==> src/rtl/vga_frame_reader.sv <==
// VGA scan-out: pixel-tick timing, raster read addresses into the
// frame-buffer BRAM, registered 12-bit RGB and active-low syncs.
//
// Ports:
//   clk, rst_n            system clock, async active-low reset
//   rd_addr, rd_en        frame-buffer read request (one clk strobe)
//   rd_data               pixel word {R,G,B}, RD_LATENCY clk after rd_en
//   vga_r/g/b             colour outputs, 4 bits each
//   vga_hsync, vga_vsync  syncs, active low, aligned with rgb
//   frame_start           one-clk pulse on the pixel (0,0) tick
//   line_active           high while the current line is in V_ACTIVE
//   test_mode             colour-bar override (VGA_TEST_PATTERN_EN only)
//
// Build option: define VGA_TEST_PATTERN_EN to add test_mode colour bars.

module vga_frame_reader #(
  parameter int CLK_DIV    = 4,
  parameter int RD_LATENCY = 1,
  parameter int H_ACTIVE   = 640,
  parameter int H_FP       = 16,
  parameter int H_SYNC     = 96,
  parameter int H_BP       = 48,
  parameter int V_ACTIVE   = 480,
  parameter int V_FP       = 10,
  parameter int V_SYNC     = 2,
  parameter int V_BP       = 33,
  parameter int ADDR_W     = 19
) (
  input  logic              clk,
  input  logic              rst_n,
  output logic [ADDR_W-1:0] rd_addr,
  output logic              rd_en,
  input  logic [11:0]       rd_data,
  output logic [3:0]        vga_r,
  output logic [3:0]        vga_g,
  output logic [3:0]        vga_b,
  output logic              vga_hsync,
  output logic              vga_vsync,
  output logic              frame_start,
  output logic              line_active
`ifdef VGA_TEST_PATTERN_EN
  ,
  input  logic              test_mode
`endif
);

  localparam int H_TOT = H_ACTIVE + H_FP + H_SYNC + H_BP;
  localparam int V_TOT = V_ACTIVE + V_FP + V_SYNC + V_BP;
  localparam int DW    = $clog2(CLK_DIV);
  localparam int HW    = $clog2(H_TOT);
  localparam int VW    = $clog2(V_TOT);

  localparam logic [DW-1:0] DIV_LAST = DW'(CLK_DIV - 1);
  localparam logic [HW-1:0] H_LAST   = HW'(H_TOT - 1);
  localparam logic [VW-1:0] V_LAST   = VW'(V_TOT - 1);
  localparam logic [HW-1:0] H_VIS    = HW'(H_ACTIVE);
  localparam logic [VW-1:0] V_VIS    = VW'(V_ACTIVE);
  localparam logic [HW-1:0] HS_BEG   = HW'(H_ACTIVE + H_FP);
  localparam logic [HW-1:0] HS_END   = HW'(H_ACTIVE + H_FP + H_SYNC - 1);
  localparam logic [VW-1:0] VS_BEG   = VW'(V_ACTIVE + V_FP);
  localparam logic [VW-1:0] VS_END   = VW'(V_ACTIVE + V_FP + V_SYNC - 1);

  logic [DW-1:0]         div_cnt;
  logic [HW-1:0]         h_cnt;
  logic [VW-1:0]         v_cnt;
  logic [ADDR_W-1:0]     addr_cnt;
  logic [RD_LATENCY-1:0] lat_sr;
  logic [11:0]           pix_reg;
  logic [11:0]           rgb;
  logic                  vis_d;
  logic                  hs_d;
  logic                  vs_d;

  logic        pix_en;
  logic        visible;
  logic        h_last;
  logic        v_last;
  logic        hs_now;
  logic        vs_now;
  logic        rd_go;
  logic        cap_now;
  logic        tp_on;
  logic [11:0] pix_src;
  logic [11:0] rgb_src;

  assign {vga_r, vga_g, vga_b} = rgb;

  always_comb begin
    pix_en  = (div_cnt == DIV_LAST);
    visible = (h_cnt < H_VIS) && (v_cnt < V_VIS);
    h_last  = (h_cnt == H_LAST);
    v_last  = (v_cnt == V_LAST);
    hs_now  = !((h_cnt >= HS_BEG) && (h_cnt <= HS_END));
    vs_now  = !((v_cnt >= VS_BEG) && (v_cnt <= VS_END));
    rd_go   = pix_en && visible && !tp_on;
    cap_now = lat_sr[RD_LATENCY-1];
    // Bypass lets RD_LATENCY reach CLK_DIV-1: the word lands on the
    // same edge the output stage consumes it.
    pix_src = cap_now ? rd_data : pix_reg;
  end

  always_ff @(posedge clk or negedge rst_n) begin
    if (!rst_n) begin
      div_cnt <= '0;
    end else if (pix_en) begin
      div_cnt <= '0;
    end else begin
      div_cnt <= div_cnt + DW'(1);
    end
  end

  always_ff @(posedge clk or negedge rst_n) begin
    if (!rst_n) begin
      h_cnt <= '0;
      v_cnt <= '0;
    end else if (pix_en) begin
      if (h_last) begin
        h_cnt <= '0;
        v_cnt <= v_last ? '0 : v_cnt + VW'(1);
      end else begin
        h_cnt <= h_cnt + HW'(1);
      end
    end
  end

  // Raster address by increment only; cleared on the last frame tick.
  always_ff @(posedge clk or negedge rst_n) begin
    if (!rst_n) begin
      addr_cnt <= '0;
    end else if (pix_en) begin
      if (h_last && v_last) begin
        addr_cnt <= '0;
      end else if (visible) begin
        addr_cnt <= addr_cnt + ADDR_W'(1);
      end
    end
  end

  always_ff @(posedge clk or negedge rst_n) begin
    if (!rst_n) begin
      rd_en   <= 1'b0;
      rd_addr <= '0;
    end else begin
      rd_en <= rd_go;
      if (rd_go) begin
        rd_addr <= addr_cnt;
      end
    end
  end

  always_ff @(posedge clk or negedge rst_n) begin
    if (!rst_n) begin
      lat_sr  <= '0;
      pix_reg <= '0;
    end else begin
      lat_sr[0] <= rd_en;
      for (int i = 1; i < RD_LATENCY; i++) begin
        lat_sr[i] <= lat_sr[i-1];
      end
      if (cap_now) begin
        pix_reg <= rd_data;
      end
    end
  end

  always_ff @(posedge clk or negedge rst_n) begin
    if (!rst_n) begin
      frame_start <= 1'b0;
      line_active <= 1'b0;
    end else begin
      frame_start <= pix_en && (h_cnt == '0) && (v_cnt == '0);
      if (pix_en) begin
        line_active <= (v_cnt < V_VIS);
      end
    end
  end

`ifdef VGA_TEST_PATTERN_EN
  localparam int BAR_W = H_ACTIVE / 8;
  localparam int BW    = (BAR_W > 1) ? $clog2(BAR_W) : 1;
  localparam logic [BW-1:0] BAR_LAST = BW'(BAR_W - 1);

  logic [BW-1:0] bar_px;
  logic [2:0]    bar_idx;
  logic [11:0]   tp_d;

  assign tp_on = test_mode;

  // Bar counters track h_cnt so no divider is needed.
  always_ff @(posedge clk or negedge rst_n) begin
    if (!rst_n) begin
      bar_px  <= '0;
      bar_idx <= '0;
      tp_d    <= '0;
    end else if (pix_en) begin
      tp_d <= {{4{bar_idx[2]}}, {4{bar_idx[1]}}, {4{bar_idx[0]}}};
      if (h_last) begin
        bar_px  <= '0;
        bar_idx <= '0;
      end else if (bar_px == BAR_LAST) begin
        bar_px  <= '0;
        bar_idx <= bar_idx + 3'd1;
      end else begin
        bar_px <= bar_px + BW'(1);
      end
    end
  end

  assign rgb_src = tp_on ? tp_d : pix_src;
`else
  assign tp_on   = 1'b0;
  assign rgb_src = pix_src;
`endif

  // Output stage: one tick behind the counters so rgb and syncs align.
  always_ff @(posedge clk or negedge rst_n) begin
    if (!rst_n) begin
      vis_d     <= 1'b0;
      hs_d      <= 1'b1;
      vs_d      <= 1'b1;
      vga_hsync <= 1'b1;
      vga_vsync <= 1'b1;
      rgb       <= '0;
    end else if (pix_en) begin
      vis_d     <= visible;
      hs_d      <= hs_now;
      vs_d      <= vs_now;
      vga_hsync <= hs_d;
      vga_vsync <= vs_d;
      rgb       <= vis_d ? rgb_src : 12'h000;
    end
  end

endmodule

==> config.mk <==
export PLATFORM = ihp-sg13g2
export DESIGN_NAME = vga_frame_reader
export DESIGN_NICKNAME = d
export VERILOG_FILES = /design/src/rtl/vga_frame_reader.sv
export SDC_FILE = /design/constraint.sdc
export NUM_CORES = 1
export LEC_CHECK = 0
export BUFFER_PORTS_ARGS = -buffer_cell sg13g2_buf_2
export CORE_ASPECT_RATIO = 1.5
export CORE_UTILIZATION = 45
export DETAILED_ROUTE_END_ITERATION = 7
export GPL_ROUTABILITY_DRIVEN = 0
export HOLD_SLACK_MARGIN = 0.03
export PLACE_DENSITY = 0.66
export SYNTH_ARGS = -nofsm -noshare
export SYNTH_HDL_FRONTEND = slang
export SYNTH_SLANG_ARGS = --single-unit
==> constraint.sdc <==
create_clock -name clk -period 1.6 [get_ports clk]
set_input_delay 0.08 -clock clk [delete_from_list [all_inputs] [get_ports clk]]
set_output_delay 0.08 -clock clk [all_outputs]
set_load 0.01 [all_outputs]
==> parameters.txt <==
Parameter                              Value

GRT
  Grt ovf    0
  Vias in the first global route    2992
  Total routing usage reported by global routing    0.06402
  Global-route wire length before repair    19.04 mm
  Largest net degree at the start of global routing    17
  Antenna violations before repair    0

STA
  Normalized max-slew margin    0.8969
  Maximum clock rate    732.9 MHz
  Number of slew-limit violations in the final report    0
  Final period demand of the worst path    1.364 ns
  Setup_tns    0 ns
  Transition time at the pin with the least slew margin    0.2586 ns
  Final setup violating endpoints    0
  Number of max-fanout violations in the final report    1
  Clock tree skew after final layout    0.01590 ns
  Unrepaired setup endpoints after global routing    no
  Fin crit share    0.8528
  Fin Hold WS    0.1234 ns
  Final hold violation count    0

Routing
  Routed len/inst    25.75 um
  Length of the first detailed-routing pass in iterations    4
  Number of remaining DRC errors    0
  Total vias in the final route    2759
  Via/cell ratio    6.091
  Number of nets still failing antenna checks after routing    0
  Number of DRC markers after the initial detailed-route iteration    176
  Total Routed Length    11.67 mm

Cells and area
  Final net count    466
  Final cell area excluding filler cells    8901 um^2
  Regs by FF count    addr_cnt x19, rd_addr x19
  Combined area of the multi-input logic cells    2566 um^2
  Area grow syn2layout    21.62%
  Layout cell share with drive strength beyond 1    0.1700
  Sequential cell area in the final layout    4556 um^2
  Fill cells    805
  Final cell utilization of the core    0.5678
  Total inserted antenna cells    0

Logic synthesis
  Main flop type after synthesis    sg13g2_dfrbpq_1
  Area share of xor/xnor cells in the synthesized design    0.05553
  Number of cells produced by synthesis    347
  Compound-cell area share of the yosys netlist    0.06048
  Sequential fraction of the synthesis area    0.6225
  Ranking of synthesized cells by area    sg13g2_dfrbpq_1 62%, sg13g2_mux2_1 7.9%, sg13g2_a21o_1 3.3%, sg13g2_nor2_1 2.8%, sg13g2_xnor2_1 2.8%
  Library cell with the highest instance count after synthesis    sg13g2_dfrbpq_1
  Unique cell type count in the Yosys netlist    28
  Main combinational cell family by area after synthesis    simple AND/OR/NAND/NOR gates
  Cell taking the most area after synthesis    sg13g2_dfrbpq_1
  Number of synthesis warnings    1
  Proportion of netlist area held by the largest area contributor    0.6225
  Synthesized-area fraction occupied by and/or/nand/nor cells    0.1552
  Post-synthesis mux area share    0.07933
  Nets in the synthesized netlist    361
  Most common library cells after synthesis    93 x sg13g2_dfrbpq_1, 32 x sg13g2_mux2_1, 28 x sg13g2_nor2_1, 22 x sg13g2_nand2_1, 19 x sg13g2_a21o_1
  FF+latch count, synth    93
  Mapped Avg Cell Area    21.09 um^2
  Post-synthesis instance area    7319 um^2

Pwr
  Net switching component of the power    711.7 uW
  Portion of total power attributed to sequential cells    0.580
  Clock network power share    0.400
  Combinational Power Share    0.019
  Internal power    4673 uW
  Largest voltage drop on the vdd net    0.007459 V
  Sw Share    0.1322
  Total power density per cell area    604.9 nW/um^2
  Leakage power summed over all cells    0.4863 uW
  Total power consumption of the routed design    5385 uW

Run status
  Violations in the final reports    fanout limit
  Run status    complete, but fails checks

Floorplanning
  IO Pins    50
  Core ar.    15680 um^2
  Tap Cells    0
  Area of the die    26600 um^2
  Height of the die    191.2 um
  Initial cell density of the core    0.4669
  Die X    139.1 um
  Row Count    40

Clock network
  Total CTS buffers    17
  Total of cells resized after clock tree synthesis    0
  Number of buffers between clock root and the deepest sink    2
  Clock insertion delay at the later pin of the skew report    0.30 ns
  Clock-pin transition on the worst setup and hold timing paths    0.03 ns
  Number of levels the H-tree was split into    4
  Clock net sink count    93
  CTS tree    done
  Root Buffer    sg13g2_buf_8

Critical path
  Slowest cell on crit path    sg13g2_and4_1
  Classification of the worst setup path    register to register
  Worst Path Max Fanout    8
  Kind of end point of the critical path    register
  Critical path required time    1.77 ns
  Cell-by-cell listing of the critical path    nor4_1 -> and4_1 -> and2_1 -> buf_2 -> nor2_1
  Delay of the slowest cell on the worst path    0.29 ns
  CP Launch Type    register
  Arrival time at the worst endpoint    1.54 ns

Worst hold path
  Type of the most critical hold path    input port to async pin

Placed design
  Estimated wirelength of the detail-placed design    8.673 mm
  Post-placement cell area    7940 um^2
  Input/output buffers    49

Run
  Count of max-cap constraint violations    0
==> cells by family after synthesis <==
family / count (synthesis)
XOR/XNOR: 28
flip-flops: 93
buffers and inverters: 27
AND/OR/NAND/NOR: 126
multiplexers: 32
AO/OA/AOI/OAI: 41
==> worst max-delay path: cells and delay by family, from the launching register on <==
family | cells | cell delay [ns]
buf+inv | 1 | 0.17
flops | 1 | 0.22
simple gates | 4 | 0.84
==> metrics by stage <==
step | instances | worst slack [ns]
after global placement | 421 | 0.3078
after detailed placement | 421 | 0.2522
final | 453 | 0.2356
after global routing | 453 | 0.07321
after CTS | 453 | 0.2416
after floorplan | 347 | 0.3775
==> cell type report <==
cell class | count | share of cell area
Inverter | 13 | 0.008153
Clock inverter | 3 | 0.001834
Sequential cell | 93 | 0.5118
Multi-Input combinational cell | 227 | 0.2882
Timing Repair Buffer | 100 | 0.1058
Clock buffer | 17 | 0.08418
==> routing by layer <==
metal | up-vias | GRT usage | wire length [um]
Metal5 | - | 0 | 0
Metal4 | 0 | 0 | 158
Metal3 | 35 | 0.09775 | 4947
Metal2 | 1246 | 0.1668 | 6560
Metal1 | 1478 | - | -
==> timing repair <==
| item | in CTS | in global routing |
|---|---|---|
| setup buffers | 0 | 0 |
| hold endpoints to repair | 12 | 0 |
| hold buffers | 12 | 0 |
==> power groups by stage <==
stage | registers, uW | logic [uW] | clock network [uW]
2_1_floorplan | 3150 | 21.0 | 0
3_3_place_gp | 3150 | 86.8 | 0
3_5_place_dp | 3150 | 87.8 | 0
4_1_cts | 3120 | 107 | 2190
5_1_grt | 3120 | 115 | 2290
6_report | 3120 | 105 | 2160
==> layout by cell type (no fill, tap or decap), drive strengths merged, types with 2 or more instances in the layout <==
master / instances
o21ai: 15
nand3: 18
and4: 3
buf: 105
nor2: 28
inv: 16
mux2: 32
a21o: 19
and2: 8
nor2b: 14
or4: 2
nor3: 12
xor2: 14
dlygate4sd3: 12
a21oi: 6
nand2: 22
dfrbpq: 93
xnor2: 14
nor4: 7
nand4: 10
==> path summary, 6_finish.rpt <==
| check | startpoint | endpoint | slack (ns) | cells past startpoint |
|---|---|---|---|---|
| max | v_cnt[1] | addr_cnt[1] | 0.24 | 5 |
| min | rst_n | v_cnt[5] | 0.12 | 2 |
| max reg2reg | v_cnt[1] | addr_cnt[1] | 0.24 | 5 |
| min reg2reg | rd_en | cap_now | 0.21 | 0 |
| max in group asynchronous | rst_n | rd_addr[7] | 1.07 | 4 |
| min in group clk | rd_en | cap_now | 0.21 | 0 |
(Power assumes the default switching activity.)
